$ cat config.mk
export PLATFORM = asap7
export DESIGN_NAME = hazard_scoreboard
export DESIGN_NICKNAME = d
export VERILOG_FILES = /design/src/rtl/hazard_pkg.sv /design/src/rtl/hazard_match.sv /design/src/rtl/hazard_scoreboard.sv
export SDC_FILE = /design/constraint.sdc
export NUM_CORES = 1
export LEC_CHECK = 0
export BUFFER_PORTS_ARGS = -buffer_cell BUFx4_ASAP7_75t_R
export CAP_MARGIN = 10
export CORE_MARGIN = 1
export CORE_UTILIZATION = 59
export CORNER = BC
export CTS_CLUSTER_SIZE = 16
export DETAILED_ROUTE_END_ITERATION = 10
export GPL_ROUTABILITY_DRIVEN = 0
export GPL_TIMING_DRIVEN = 0
export PLACE_DENSITY = 0.85
export SYNTH_ARGS = -nofsm -noshare
export SYNTH_HDL_FRONTEND = slang
export SYNTH_SLANG_ARGS = --single-unit
$ cat constraint.sdc
# times in ps, capacitances in fF
create_clock -name clk -period 302 [get_ports clk]
set_clock_uncertainty 5 [all_clocks]
set_input_delay 30.2 -clock clk [delete_from_list [all_inputs] [get_ports clk]]
set_output_delay 30.2 -clock clk [all_outputs]
set_load 5 [all_outputs]
$ cat src/rtl/hazard_pkg.sv
// rtl/hazard_pkg.sv - shared constants, pipeline entry type and aging helper for the hazard scoreboard
package hazard_pkg;

  localparam int NSTAGE     = 3;
  localparam int TW         = 2;
  localparam int MD_MUL_LAT = 5;
  localparam int MD_DIV_LAT = 10;

  // Forward select: FWD_GRF reads the register file, any k>0 selects stage k (1=E, 2=M, 3=W)
  localparam int FWD_GRF    = 0;

  typedef struct packed {
    logic          valid;
    logic [4:0]    dst;
    logic [TW-1:0] tnew;
    logic [4:0]    rs;
    logic [4:0]    rt;
  } entry_t;

  function automatic entry_t entry_age(input entry_t e);
    entry_t aged;
    aged = e;
    if (aged.tnew != '0) aged.tnew = aged.tnew - TW'(1);
    return aged;
  endfunction

endpackage

$ cat src/rtl/hazard_match.sv
// rtl/hazard_match.sv - nearest-producer lookup for one consumer source register
module hazard_match
  import hazard_pkg::*;
#(
  parameter int NSTAGE = hazard_pkg::NSTAGE,
  parameter int SW     = $clog2(NSTAGE + 1)
) (
  input  logic [4:0]      i_src,
  input  logic            i_use,
  input  logic [TW-1:0]   i_tuse,
  input  logic [NSTAGE:1] i_search,
  input  entry_t          i_entry [1:NSTAGE],
  output logic [SW-1:0]   o_sel,
  output logic            o_stall
);

  logic          w_hit;
  logic [SW-1:0] w_k;
  logic [TW-1:0] w_tnew;

  // Scan from the oldest stage down so the youngest matching producer wins
  always_comb begin
    w_hit  = 1'b0;
    w_k    = '0;
    w_tnew = '0;
    for (int k = NSTAGE; k >= 1; k--) begin
      if (i_search[k] && i_entry[k].valid && (i_entry[k].dst == i_src) && (i_src != 5'd0)) begin
        w_hit  = 1'b1;
        w_k    = SW'(k);
        w_tnew = i_entry[k].tnew;
      end
    end
  end

  assign o_sel   = (w_hit && (w_tnew == '0)) ? w_k : SW'(FWD_GRF);
  assign o_stall = i_use && w_hit && (w_tnew > i_tuse);

endmodule

$ cat src/rtl/hazard_scoreboard.sv
// rtl/hazard_scoreboard.sv - Tnew/Tuse pipeline scoreboard with forwarding selects, stall and mult/div busy tracking
module hazard_scoreboard
  import hazard_pkg::*;
#(
  parameter int NSTAGE     = hazard_pkg::NSTAGE,
  parameter int TW         = hazard_pkg::TW,
  parameter int MD_MUL_LAT = hazard_pkg::MD_MUL_LAT,
  parameter int MD_DIV_LAT = hazard_pkg::MD_DIV_LAT
) (
  input  logic                          clk,
  input  logic                          reset_n,
  input  logic                          en,
  input  logic [4:0]                    d_rs,
  input  logic [4:0]                    d_rt,
  input  logic                          d_use_rs,
  input  logic                          d_use_rt,
  input  logic [TW-1:0]                 d_tuse_rs,
  input  logic [TW-1:0]                 d_tuse_rt,
  input  logic                          d_wr,
  input  logic [4:0]                    d_dst,
  input  logic [TW-1:0]                 d_tnew,
  input  logic                          d_md,
  input  logic                          md_start,
  input  logic                          md_div,
  input  logic                          flush,
  output logic [$clog2(NSTAGE+1)-1:0]   fwd_rs_d,
  output logic [$clog2(NSTAGE+1)-1:0]   fwd_rt_d,
  output logic [$clog2(NSTAGE+1)-1:0]   fwd_rs_e,
  output logic [$clog2(NSTAGE+1)-1:0]   fwd_rt_e,
  output logic                          stall,
  output logic                          md_busy
);

  localparam int MD_MAX = (MD_DIV_LAT > MD_MUL_LAT) ? MD_DIV_LAT : MD_MUL_LAT;
  localparam int MW     = $clog2(MD_MAX + 1);
  localparam logic [NSTAGE:1] D_SEARCH = '1;
  localparam logic [NSTAGE:1] E_SEARCH = {{(NSTAGE-1){1'b1}}, 1'b0};

  entry_t        r_entry [1:NSTAGE];
  logic [MW-1:0] r_md_cnt;
  entry_t        w_issue;
  logic          w_rs_d_stall, w_rt_d_stall, w_rs_e_stall, w_rt_e_stall;

  hazard_match #(.NSTAGE(NSTAGE)) u_match_rs_d (
    .i_src(d_rs), .i_use(d_use_rs), .i_tuse(d_tuse_rs), .i_search(D_SEARCH),
    .i_entry(r_entry), .o_sel(fwd_rs_d), .o_stall(w_rs_d_stall)
  );

  hazard_match #(.NSTAGE(NSTAGE)) u_match_rt_d (
    .i_src(d_rt), .i_use(d_use_rt), .i_tuse(d_tuse_rt), .i_search(D_SEARCH),
    .i_entry(r_entry), .o_sel(fwd_rt_d), .o_stall(w_rt_d_stall)
  );

  hazard_match #(.NSTAGE(NSTAGE)) u_match_rs_e (
    .i_src(r_entry[1].rs), .i_use(1'b0), .i_tuse('0), .i_search(E_SEARCH),
    .i_entry(r_entry), .o_sel(fwd_rs_e), .o_stall(w_rs_e_stall)
  );

  hazard_match #(.NSTAGE(NSTAGE)) u_match_rt_e (
    .i_src(r_entry[1].rt), .i_use(1'b0), .i_tuse('0), .i_search(E_SEARCH),
    .i_entry(r_entry), .o_sel(fwd_rt_e), .o_stall(w_rt_e_stall)
  );

  assign md_busy = (r_md_cnt != '0);

  // E-side lookups have use=0, so their stall terms are constant 0 and merely fold in harmlessly
  assign stall = w_rs_d_stall | w_rt_d_stall | w_rs_e_stall | w_rt_e_stall
               | (d_md && (md_busy || md_start));

  always_comb begin
    w_issue = '0;
    if (!stall && !flush) begin
      w_issue.valid = d_wr && (d_dst != 5'd0);
      w_issue.dst   = d_dst;
      w_issue.tnew  = d_tnew;
      w_issue.rs    = d_rs;
      w_issue.rt    = d_rt;
    end
  end

  always_ff @(posedge clk) begin
    if (!reset_n) begin
      for (int k = 1; k <= NSTAGE; k++) r_entry[k] <= '0;
      r_md_cnt <= '0;
    end else if (en) begin
      r_entry[1] <= w_issue;
      for (int k = 2; k <= NSTAGE; k++) r_entry[k] <= entry_age(r_entry[k-1]);
      if (md_start) r_md_cnt <= md_div ? MW'(MD_DIV_LAT) : MW'(MD_MUL_LAT);
      else if (r_md_cnt != '0) r_md_cnt <= r_md_cnt - MW'(1);
    end
  end

endmodule

Word-level counts from Yosys, hierarchy flattened --
Cells that the tools add are included. Widths: inputs -> output; s select.
Word-level totals: flip-flop bits (word level) 38, output and inout bits 10, input bits 31
Cells by class: reduce and logical (&&, ||, !) cells 48, add/sub/neg operators 3, bitwise gates (word level) 2, $lt $le $gt $ge 2, equal/unequal tests 10, multiplexer cells 40
Operators by type and width (count):
- $mux 2 | 26
- $eq 5x5->1 | 10
- $logic_and 1x1->1 | 31
- $reduce_bool 5->1 | 5
- $mux 18 | 1
- $mux 4 | 3
- $mux 1 | 10
- $logic_not 2->1 | 4
- $reduce_bool 2->1 | 3
- $gt 2x2->1 | 2
- $reduce_bool 4->1 | 1
- $sub 2x1->2 const B | 2
- $sub 4x1->4 const B | 1
- $logic_not 1->1 | 2
- $or 1x1->1 | 2
- $reduce_and 2->1 | 1
- $logic_or 1x1->1 | 1

Logic depth before layout (Yosys ltp) --
Gate-level depths: netlist (run 1).
depth in word-level cells 13, gate-level depth with buffers 10, gate-level depth less buffers 7

Modules after synthesis --
From an unflattened synthesis (run 1), not the netlist that was laid out.
Unflattened totals: cell total of the unflattened synthesis 524, area, all modules 63.219 um^2
Modules (own cells, without submodules):
- hazard_scoreboard | instances 1, cells each 260, area each 34.059 um^2
- hazard_match | instances 4, cells each 66, area each 7.290 um^2

Least setup slack after synthesis (run 1) --
No wires, ideal clock.
kind flip-flop to output port, start register r_entry[16] (netlist bit), end output port stall, data arrival time 240.9 ps, path buffers 2, stages on the path, launching flop included 10, slack 25.9 ps, cell sequence DFFHQNx1 -> XOR2x2 -> AND3x1 -> AND3x1 -> AOI211x1 -> OR5x1 -> AO21x1 -> BUFx6f -> BUFx12f -> NAND2x1
Between the ends: word-level cells in the longest chain between the ends 10, elaborated cells on any way between the ends 26, classes of those cells 2 x order compare; 2 x eq/ne; 12 x mux; 2 x bitwise; 8 x reduce/logical
Ends and longest elaborated chain:
- from (decl) | RTL line hazard_scoreboard.sv:39 | entry_t r_entry [1:NSTAGE];
- $eq 5x5->1 | RTL line hazard_match.sv:27 | if (i_search[k] && i_entry[k].valid && (i_entry[k].dst == i_src) && (i_src != 5'd0)) begin
- $logic_and 1x1->1 (2 in a row) | RTL line hazard_match.sv:27
- $mux 2 / $mux 1 (equally long branches) (3 in a row) | RTL line hazard_match.sv:27
- $gt 2x2->1 / $logic_and 1x1->1 (equally long branches) | RTL line hazard_match.sv:36 | assign o_stall = i_use && w_hit && (w_tnew > i_tuse);
- $logic_and 1x1->1 | RTL line hazard_match.sv:36
- $or 1x1->1 * | RTL line hazard_scoreboard.sv:67 | assign stall = w_rs_d_stall | w_rt_d_stall | w_rs_e_stall | w_rt_e_stall
- $or 1x1->1 * | RTL line hazard_scoreboard.sv:68 | | (d_md && (md_busy || md_start));
- to (decl) | RTL line hazard_scoreboard.sv:30 | output logic stall,
Every way passes the cells marked *; elsewhere a longest branch is shown, timed or not.

Worst setup path in the final report (run 1) --
start register r_entry[12] (netlist bit), end output port stall
The elaborated chain is that of the path after synthesis.

==> flow_results.org, run 1 <==
** Status
- Run status :: complete, but fails checks
- Violated checks :: negative setup slack

** Synthesis
- Post-Synthesis Cells :: 311
- In the post-synthesis netlist, the cell with the most instances is DFFHQNx1.
- Total nets after synthesis :: 342
- For this run, asynchronously set or reset flops after synthesis account for 0%.
- Most numerous cell types in the synthesized netlist :: 38 x DFFHQNx1, 36 x INVx1, 27 x AND2x2
- The synthesized netlist contains 37 unique library cells.
- Post-Syn Area :: ~40 sq um
- The share of the Yosys chip area taken by registers is 27.8%.
- The average instance in the mapped netlist occupies 0.128 sq um.
- After synthesis the netlist holds a flip-flop and latch count of 38.
- Most frequently used flop master after synthesis :: DFFHQNx1
- The synthesized design spends more area on one cell type than any other, namely DFFHQNx1.
- Post-synth top area share :: between 20% and 30%
- For this run, the number of Yosys warnings is 1.
- Area contributors post-synth :: DFFHQNx1 28%, XOR2x2 10%, AND2x2 5.9%, AND3x1 5.3%, AO32x1 5.3%

** Clock tree
- Worst-Skew Late Latency :: 40 ps
- Number of buffers between clock root and the deepest sink :: 2
- Counting the buffers created by CTS gives 5.
- Clock transition at the registers of the reported paths :: about 29 ps
- The cell sitting at the root of the clock tree is a BUFx2.
- After clock tree synthesis, the flow added hold-fix buffers numbering 0.
- CTS H-Tree Depth :: 2
- TritonCTS clock tree :: done
- Count of clock tree sinks :: 38

** Critical path
- Worst reg-to-reg setup slack :: 30 ps
- STA classifies the critical path endpoint as an output pin.
- In this run the critical register-to-register path is launched from r_entry[33].
- The endpoint identified for the worst register-to-register timing path is r_entry[41].
- Req. time, crit path :: 267 ps
- The slowest stage of the critical path is the DFFHQNx2 cell.
- Critical path buffer and inverter count :: 2
- CP cell instances :: XOR2x2 -> AND3x4 -> AND3x1 -> AOI211x1 -> OR5x1 -> AO21x2 -> BUFx12f -> NAND2x2 -> BUFx6f
- The setup path with the least slack is of type flop to output pin.
- Crit-path leading delay family :: simple AND/OR/NAND/NOR gates
- In this run the worst path has a maximum fanout of 10.
- In this design, the stage delay of the slowest critical-path cell is approximately 49 ps.
- Cells on worst reg2reg path :: 9
- Arrival time worst endpoint :: 281 ps
- The worst setup path is launched from a flop.
- Tracing the worst setup path back leads to its startpoint at r_entry[12].

** Routing
- Count of routing violations after the opening detailed-route iteration :: 98
- Avg Vias per Cell :: 7.25
- First-pass detailed-route iteration total :: 4
- Detailed Route WL :: 920 um
- Dividing the detail-routed wire length by the instance count gives between 2 and 2.5 um.
- DR vias :: about 3200
- DR DRC count :: 0
- Final ANT Viol Nets :: 0

** STA
- Derived from the worst setup path, the maximum achievable clock frequency is 3160 MHz.
- Setup repair after global routing could not meet its margin everywhere.
- Hold Slack :: around 17 ps
- Subtracting the final worst setup slack from the clock period gives between 300 and 400 ps.
- Max-slew headroom at the worst pin :: 84.5%
- Total setup violations reported at the end of the flow :: 1
- Setup total negative slack on the finished layout was measured at -14.0 ps.
- For the pin with the worst max-slew slack, the measured transition is around 50 ps.
- The final-report hold violation count came to 0.
- Max-slew violation total from the final report :: 0
- Portion of the clock cycle consumed by the worst path in the final layout :: 105%
- Worst-case setup margin in the final layout :: -14.0 ps

** Placement
- Detailed placement ended at an HPWL of 664 um.
- Minimum setup slack after placement :: -0.0113 ps
- Port Buf Inserts :: 37
- Dpl cells :: 408
- The placed instances occupy a cell area of 45.4 sq um.

** Global route
- Across every metal layer, demand over resource in global routing totals 11.2%.
- Overall overflow remaining after global route :: 0
- Pin count of the biggest net entering global routing :: 19
- The first global-routing pass estimated 1.44 mm of wire.
- Number of global-route vias before repair :: about 3100

** Cells and area
- The post-route netlist has 54.5% of its cells at a drive strength greater than 1.
- Registers take 11.3 sq um.
- Diode count :: 0
- Final standard cell count with taps included and fillers excluded :: 445
- Cells fill 74.9% of the core in the end.
- The layout has 320 filler cells.
- The net count of the finished layout is ~420.
- The multi-input combinational cells in the finished layout cover a total of 26.2 sq um.
- Synth-to-Final Area Change :: 24.1%
- Post-route cell area :: 49.5 sq um

** Power
- Post-route total power :: between 0.4 and 0.5 mW
- IR Drop Worst-Case VDD :: 2.56 mV
- In this run the static leakage power is 36.6 nW.
- For this design the ratio of total power to cell area is roughly 9700 nW/um^2.

** Floorplanning
- In this run the vertical extent of the chip is 10.2 um.
- Overall die area :: 104 sq um
- For this design the top-level I/O count stands at between 40 and 50.
- After floorplanning, the core was divided into 30 placement rows.
- The die is 10.2 um wide.
- The initial utilization of the core area, before any placement, comes to 60.4%.
- Core Box Area :: 66.0 sq um

** Min path
- The worst hold path was traced through 3 stages.
- The worst hold path terminates at r_entry[11].
- Class of the most critical hold timing path :: input pin to flop
- The worst hold path begins at en.

** Flow run
- Reported max-cap violation count :: 0
[final cells by class]
cell class	count	area share (%)
sequential	38	22.8
tap	60	3.54
inverter	36	3.18
timing repair buffer	68	13.3
multi-input combinational	222	53.0
buffer	13	2.51
clock buffer	8	1.59
[cell usage in the layout (no fill, tap or decap), types with 3 or more instances in the layout]
cell	n
AND2x2	27
AND4x1	8
AND3x1	22
XNOR2x2	9
BUFx6f	3
AO32x1	18
NAND2x1	23
OR5x1	6
INVx1	36
BUFx3	32
OR2x2	4
XOR2x2	26
DFFHQNx1	24
BUFx2	15
AO21x1	7
OA211x2	13
OA22x2	3
NOR2x1	6
OA21x2	11
XOR2x1	8
OAI21x1	3
BUFx4	36
AOI211x1	5
DFFHQNx2	14
[state kept, by name (all words and copies together), names as in the netlist]
| name | flops |
|---|---|
| r_entry | 34 |
| r_md_cnt | 4 |
[how the worst max path moves through the flow]
stage	endpoint	slack (ps)	depth (start not counted)
after floorplan	stall	26	9
after global placement	stall	0.6	10
after detailed placement	stall	-0.01	10
after CTS	stall	-12	9
after global routing	stall	-20	9
final	stall	-14	9
[layer usage]
layer,vias up,GRT usage [%],routed length [um]
M1,1235,-,-
M2,1713,23.7,306
M3,249,23.7,460
M4,29,3.49,125
M5,0,3.21,28
M6,0,0,0
M7,-,0,0
[timing repair]
item | CTS | global route
endpoints found under the setup margin | 1 | 1
pin swaps | 12 | 4
resized for setup | 20 | 3
endpoints found under the hold margin | 0 | 0
setup buffers | 31 | 0
[power breakdown]
group / internal [mW] / switching, mW / leakage (nW) / total (mW)
logic: 0.0837 / 0.0620 / 29.2 / 0.146
registers: 0.200 / 0.00992 / 6.80 / 0.210
clock network: 0.0569 / 0.0646 / 0.576 / 0.121
total: 0.341 / 0.137 / 36.6 / 0.477
[tightest hold or removal path: stages]
cell	delay [ps]
BUFx2	16
AND3x1	13
OA21x2	16
[cells by family (layout without fill, tap and decap cells)]
kind of cell	after synthesis	in the layout	share of synthesized area [%]
simple gates	110	110	26.1
flops	38	38	27.8
xor+xnor	43	43	17.6
compound gates	69	69	20.9
buf+inv	51	125	7.64
No activity file was read; power rests on OpenSTA's default activity.
==> run 2: changes to the inputs <==
--- a/config.mk
+++ b/config.mk
@@ -5,10 +5,11 @@
 export SDC_FILE = /design/constraint.sdc
 export NUM_CORES = 1
 export LEC_CHECK = 0
+export ABC_AREA = 1
 export BUFFER_PORTS_ARGS = -buffer_cell BUFx4_ASAP7_75t_R
 export CAP_MARGIN = 10
 export CORE_MARGIN = 1
-export CORE_UTILIZATION = 59
+export CORE_UTILIZATION = 60
 export CORNER = BC
 export CTS_CLUSTER_SIZE = 16
 export DETAILED_ROUTE_END_ITERATION = 10
==> run 2 against run 1 <==
The flow still finishes with violations (negative setup slack). Core utilization shrank 1.3 points. Register-to-register slack is essentially flat. Setup slack gained 12 ps. Sequential cell count is the same. Clock-buffer cell count is the same. Worst hold slack lost 11 ps. Cell count grew 19%. Combinational power grew 23%. Final area grew 15%. Die area grew 16%. Total power grew 6.9%. Critical endpoint is now fwd_rs_d[1]. Clock power is essentially flat.
==> flow_results.org, run 2 <==
** Status
- Run status :: complete, but fails checks (unchanged)
- Violated checks: negative setup slack (unchanged).

** Routing
- Detail Route M4 WL :: 88 um (was 125 um)
- M3 wire length :: 477 um (was 460 um)
- The number of vias in the routed layout came to 3483 (was 3226).
- The number of vias per cell after detailed routing was 6.60 (was 7.25).
- The number of design rule violations left after detail routing came to 0 (unchanged).
- The total length of routed wires was 943 um (was 920 um).
- The number of optimization iterations in the first detailed-route pass came to 4 (unchanged).
- The starting DRC count in detailed routing came to 25 (was 98).
- Average wire per standard cell :: 1.79 um (was 2.07 um)
- Routed M2 length :: 353 um (was 306 um)
- Final ANT Viol Nets :: 0 (unchanged)

** Global route
- Overall overflow remaining after global route :: 0 (unchanged)
- The layer carrying the most global-route usage is M2 (unchanged).
- Pin count of the biggest net entering global routing :: 12 (was 19)
- The fraction of M4 tracks used by global routing was 2.11% (was 3.49%).
- Grt M2 use :: 22.5% (was 23.7%)
- Number of global-route vias before repair :: 3309 (was 3055)
- Overall fraction of global-route tracks in use :: 9.70% (was 11.2%)
- The M3 track utilization from global routing came to 19.8% (was 23.7%).
- First-pass GRT wire length :: 1.51 mm (was 1.44 mm)

** Cells and area
- Post-route cell area :: 56.7 sq um (was 49.5 sq um)
- Diode count :: 0 (unchanged)
- The library cell used most frequently in the layout, excluding fill and tap cells, is INVx1.
- Register bank with the most flops :: r_entry (unchanged)
- The fraction of layout cells with a size suffix above 1 is 44.2% (was 54.5%).
- Top library cells by usage in the layout, fill and taps aside :: 45 x INVx1, 43 x NAND2x1, 34 x AOI21x1 (was 36 x INVx1, 36 x BUFx4, 32 x BUFx3)
- Nets :: 494 (was 415)
- Registers with the highest flip-flop counts :: r_entry x34, r_md_cnt x4 (unchanged)
- The area added between synthesis and finish was 16.9% (was 24.1%).
- The utilization after layout was 73.6% (was 74.9%).
- The flip-flop count of the largest register, all copies and words added came to 34 (unchanged).

** Power
- The power consumption was 0.511 mW (was 0.477 mW).
- The total power density per cell area came to 9010 nW/um^2 (was 9650 nW/um^2).
- Leakage power :: 40.3 nW (was 36.6 nW)
- The peak supply drop came to 2.91 mV (was 2.56 mV).

** Floorplanning
- The core outline area is 77.0 sq um (was 66.0 sq um).
- The effective utilization at floorplan is 62.9% (was 60.4%).
- Boundary pin count :: 41 (unchanged)
- FP Rows :: 32 (was 30)
- The floorplan die height is 11.0 um (was 10.2 um).
- Overall die area :: 121 sq um (was 104 sq um)
- The die width came to 11.0 um (was 10.2 um).

** Synthesis
- The share of synthesized area occupied by flip-flops and latches is 22.9% (was 27.8%).
- The biggest area consumer among synthesized cells is DFFHQNx1 (unchanged).
- Post-Syn Area :: 48.4 sq um (was 39.9 sq um)
- Cell variety after synth :: 33 (was 37)
- The gate count of the mapped netlist is 403 (was 311).
- The number of synthesized register bits came to 38 (unchanged).
- The synthesized netlist net count is 434 (was 342).
- Most frequently used flop master after synthesis :: DFFHQNx1 (unchanged)
- Average footprint of a synthesized cell :: 0.120 sq um (was 0.128 sq um)
- The warning count from the yosys run was 1 (unchanged).
- The share of the synthesized area in the top cell type was 22.9% (was 27.8%).
- The share of flip-flops with an asynchronous set or reset came to 0% (unchanged).
- The most numerous cell in the Yosys netlist is INVx1 (was DFFHQNx1).
- Most numerous cell types in the synthesized netlist :: 46 x INVx1, 45 x NAND2x1, 38 x DFFHQNx1 (was 38 x DFFHQNx1, 36 x INVx1, 27 x AND2x2)
- Area contributors post-synth :: DFFHQNx1 23%, AOI21x1 8.2%, NAND2x1 8.1%, NAND3x1 7.9%, XNOR2x2 6.6% (was DFFHQNx1 28%, XOR2x2 10%, AND2x2 5.9%, AND3x1 5.3%, AO32x1 5.3%)

** STA
- The highest clock rate is 3280 MHz (was 3160 MHz).
- Setup repair after global routing missed its margin :: true (unchanged)
- Max-slew violation total from the final report :: 0 (unchanged)
- The final hold slack was 6.13 ps (was 17.0 ps).
- Max-slew headroom at the worst pin :: 74.1% (was 84.5%)
- The minimum setup slack in the final design is -2.45 ps (was -14.0 ps).
- The final clock period utilization by the worst path is 101% (was 105%).
- The final-report setup violation count is 1 (unchanged).
- Tmin final :: 304 ps (was 316 ps)
- Final hold viol count :: 0 (unchanged)
- Slew at the pin closest to its max-slew limit :: 82.8 ps (was 49.7 ps)

** Clock tree
- Clock transition at the registers of the reported paths :: 26 ps (was 29 ps)
- The source-to-sink clock delay at the later pin of the worst-skew pair was 40 ps (about the same).
- The clock tree root driver cell is BUFx2 (unchanged).
- The number of clock sinks was 38 (unchanged).
- The hold-fix buffer count after cts is 0 (unchanged).
- CTS Buf Count :: 5 (unchanged)
- The maximum buffer depth of the clock tree is 2 (unchanged).
- The number of H-tree branching levels is 2 (unchanged).
- TritonCTS clock tree :: done (unchanged)

** Critical path
- The cell at the slowest stage of the critical path was DFFHQNx1 (was DFFHQNx2).
- The type of origin of the critical path is a flop (unchanged).
- The number of buffer and inverter stages on the critical path was 3 (was 2).
- The delay contributed by the slowest stage of the critical path was 39 ps (was 49 ps).
- CP cell instances: BUFx3 -> XNOR2x2 -> NOR2x1 -> NAND2x1 -> NOR2x1 -> BUFx3 -> NAND3x1 -> AOI21x1 -> NOR2x1 -> OA211x2 -> BUFx4 (was XOR2x2 -> AND3x4 -> AND3x1 -> AOI211x1 -> OR5x1 -> AO21x2 -> BUFx12f -> NAND2x2 -> BUFx6f).
- The worst path required time is 267 ps (about the same).
- Crit-path leading delay family :: buffers and inverters (was simple AND/OR/NAND/NOR gates)
- The kind of end point of the critical path is an output pin (unchanged).
- The cell that appears most often on the critical path is NOR2x1.
- The largest fanout on the critical path is 6 (was 10).
- Arrival time worst endpoint :: 269 ps (was 281 ps)
- Critical R2R Launch :: r_entry[13] (was r_entry[33])
- Type of the setup path with the least slack :: flop to output pin (unchanged)
- The launch point of the critical path is r_entry[13] (was r_entry[12]).

** Placement
- The area after detailed placement was 53.7 sq um (was 45.4 sq um).
- The number of I/O port buffers was 33 (was 37).
- Hpwl dp :: 730 um (was 664 um)
- The setup slack after placement is -14.0 ps (was -0.0113 ps).

** Min path
- The kind of path behind the tightest hold check was input pin to flop (unchanged).
- Origin of the worst min-delay path :: reset_n (was en)

** Flow run
- The max-cap check violation count was 0 (unchanged).
-- run 2: worst paths after layout --
kind	endpoint	slack, ps	cells past startpoint
min	r_md_cnt[1]	6	2
max	fwd_rs_d[1]	-2	11
max reg2reg	r_entry[47]	29	14
min reg2reg	r_entry[31]	43	2
-- run 2: power by group --
| part | internal, mW | total (mW) | switching, mW |
|---|---|---|---|
| Clock | 0.0568 | 0.121 | 0.0641 |
| Combinational | 0.0915 | 0.180 | 0.0885 |
| Sequential | 0.200 | 0.210 | 0.00925 |
-- run 2: metrics by stage --
step	TNS [ps]	cells
final	-2.45	528
after floorplan	0	403
after CTS	-8.92	520
after global placement	-11.9	500
after detailed placement	-14.0	500
after global routing	-17.4	528
-- run 2: logic make-up (layout without fill, tap and decap cells) --
kind of cell,Yosys count,after routing,synth area share [%]
compound gates,87,87,19.8
simple gates,165,165,35.0
buf+inv,75,136,9.69
flops,38,38,22.9
xor+xnor,38,38,12.6
-- run 2: area by class of cell --
class	count	area, sq um
Timing Repair Buffer	54	5.25
Clock buffer	8	0.787
Sequential cell	38	11.2
Buffer	24	2.45
Fill cell	393	20.3
Inverter	50	2.27
Multi-Input combinational cell	290	32.8
Tap cell	64	1.87
-- run 2: timing repair --
item	CTS	global route
pin swaps	12	11
endpoints found under the setup margin	2	2
gates resized for setup	15	4
setup buffers	12	9
hold endpoints to repair	0	0
-- run 2: layer usage --
layer,share of wire [%],vias to the layer above
M7,0,-
M6,0,0
M5,2.5,0
M4,9.3,23
M3,51,195
M2,37,1852
M1,-,1413
-- run 2: worst reg2reg max path: stages (launching register included) --
cell and delay, ps:
DFFHQNx1 39, BUFx3 19, XNOR2x2 25, NOR2x1 10, NAND2x1 12, NOR2x1 16, BUFx3 19, NAND3x1 9
AOI21x1 15, NAND2x1 14, AOI21x1 12, NOR2x2 14, BUFx3 28, NAND3x1 14, AOI21x1 11
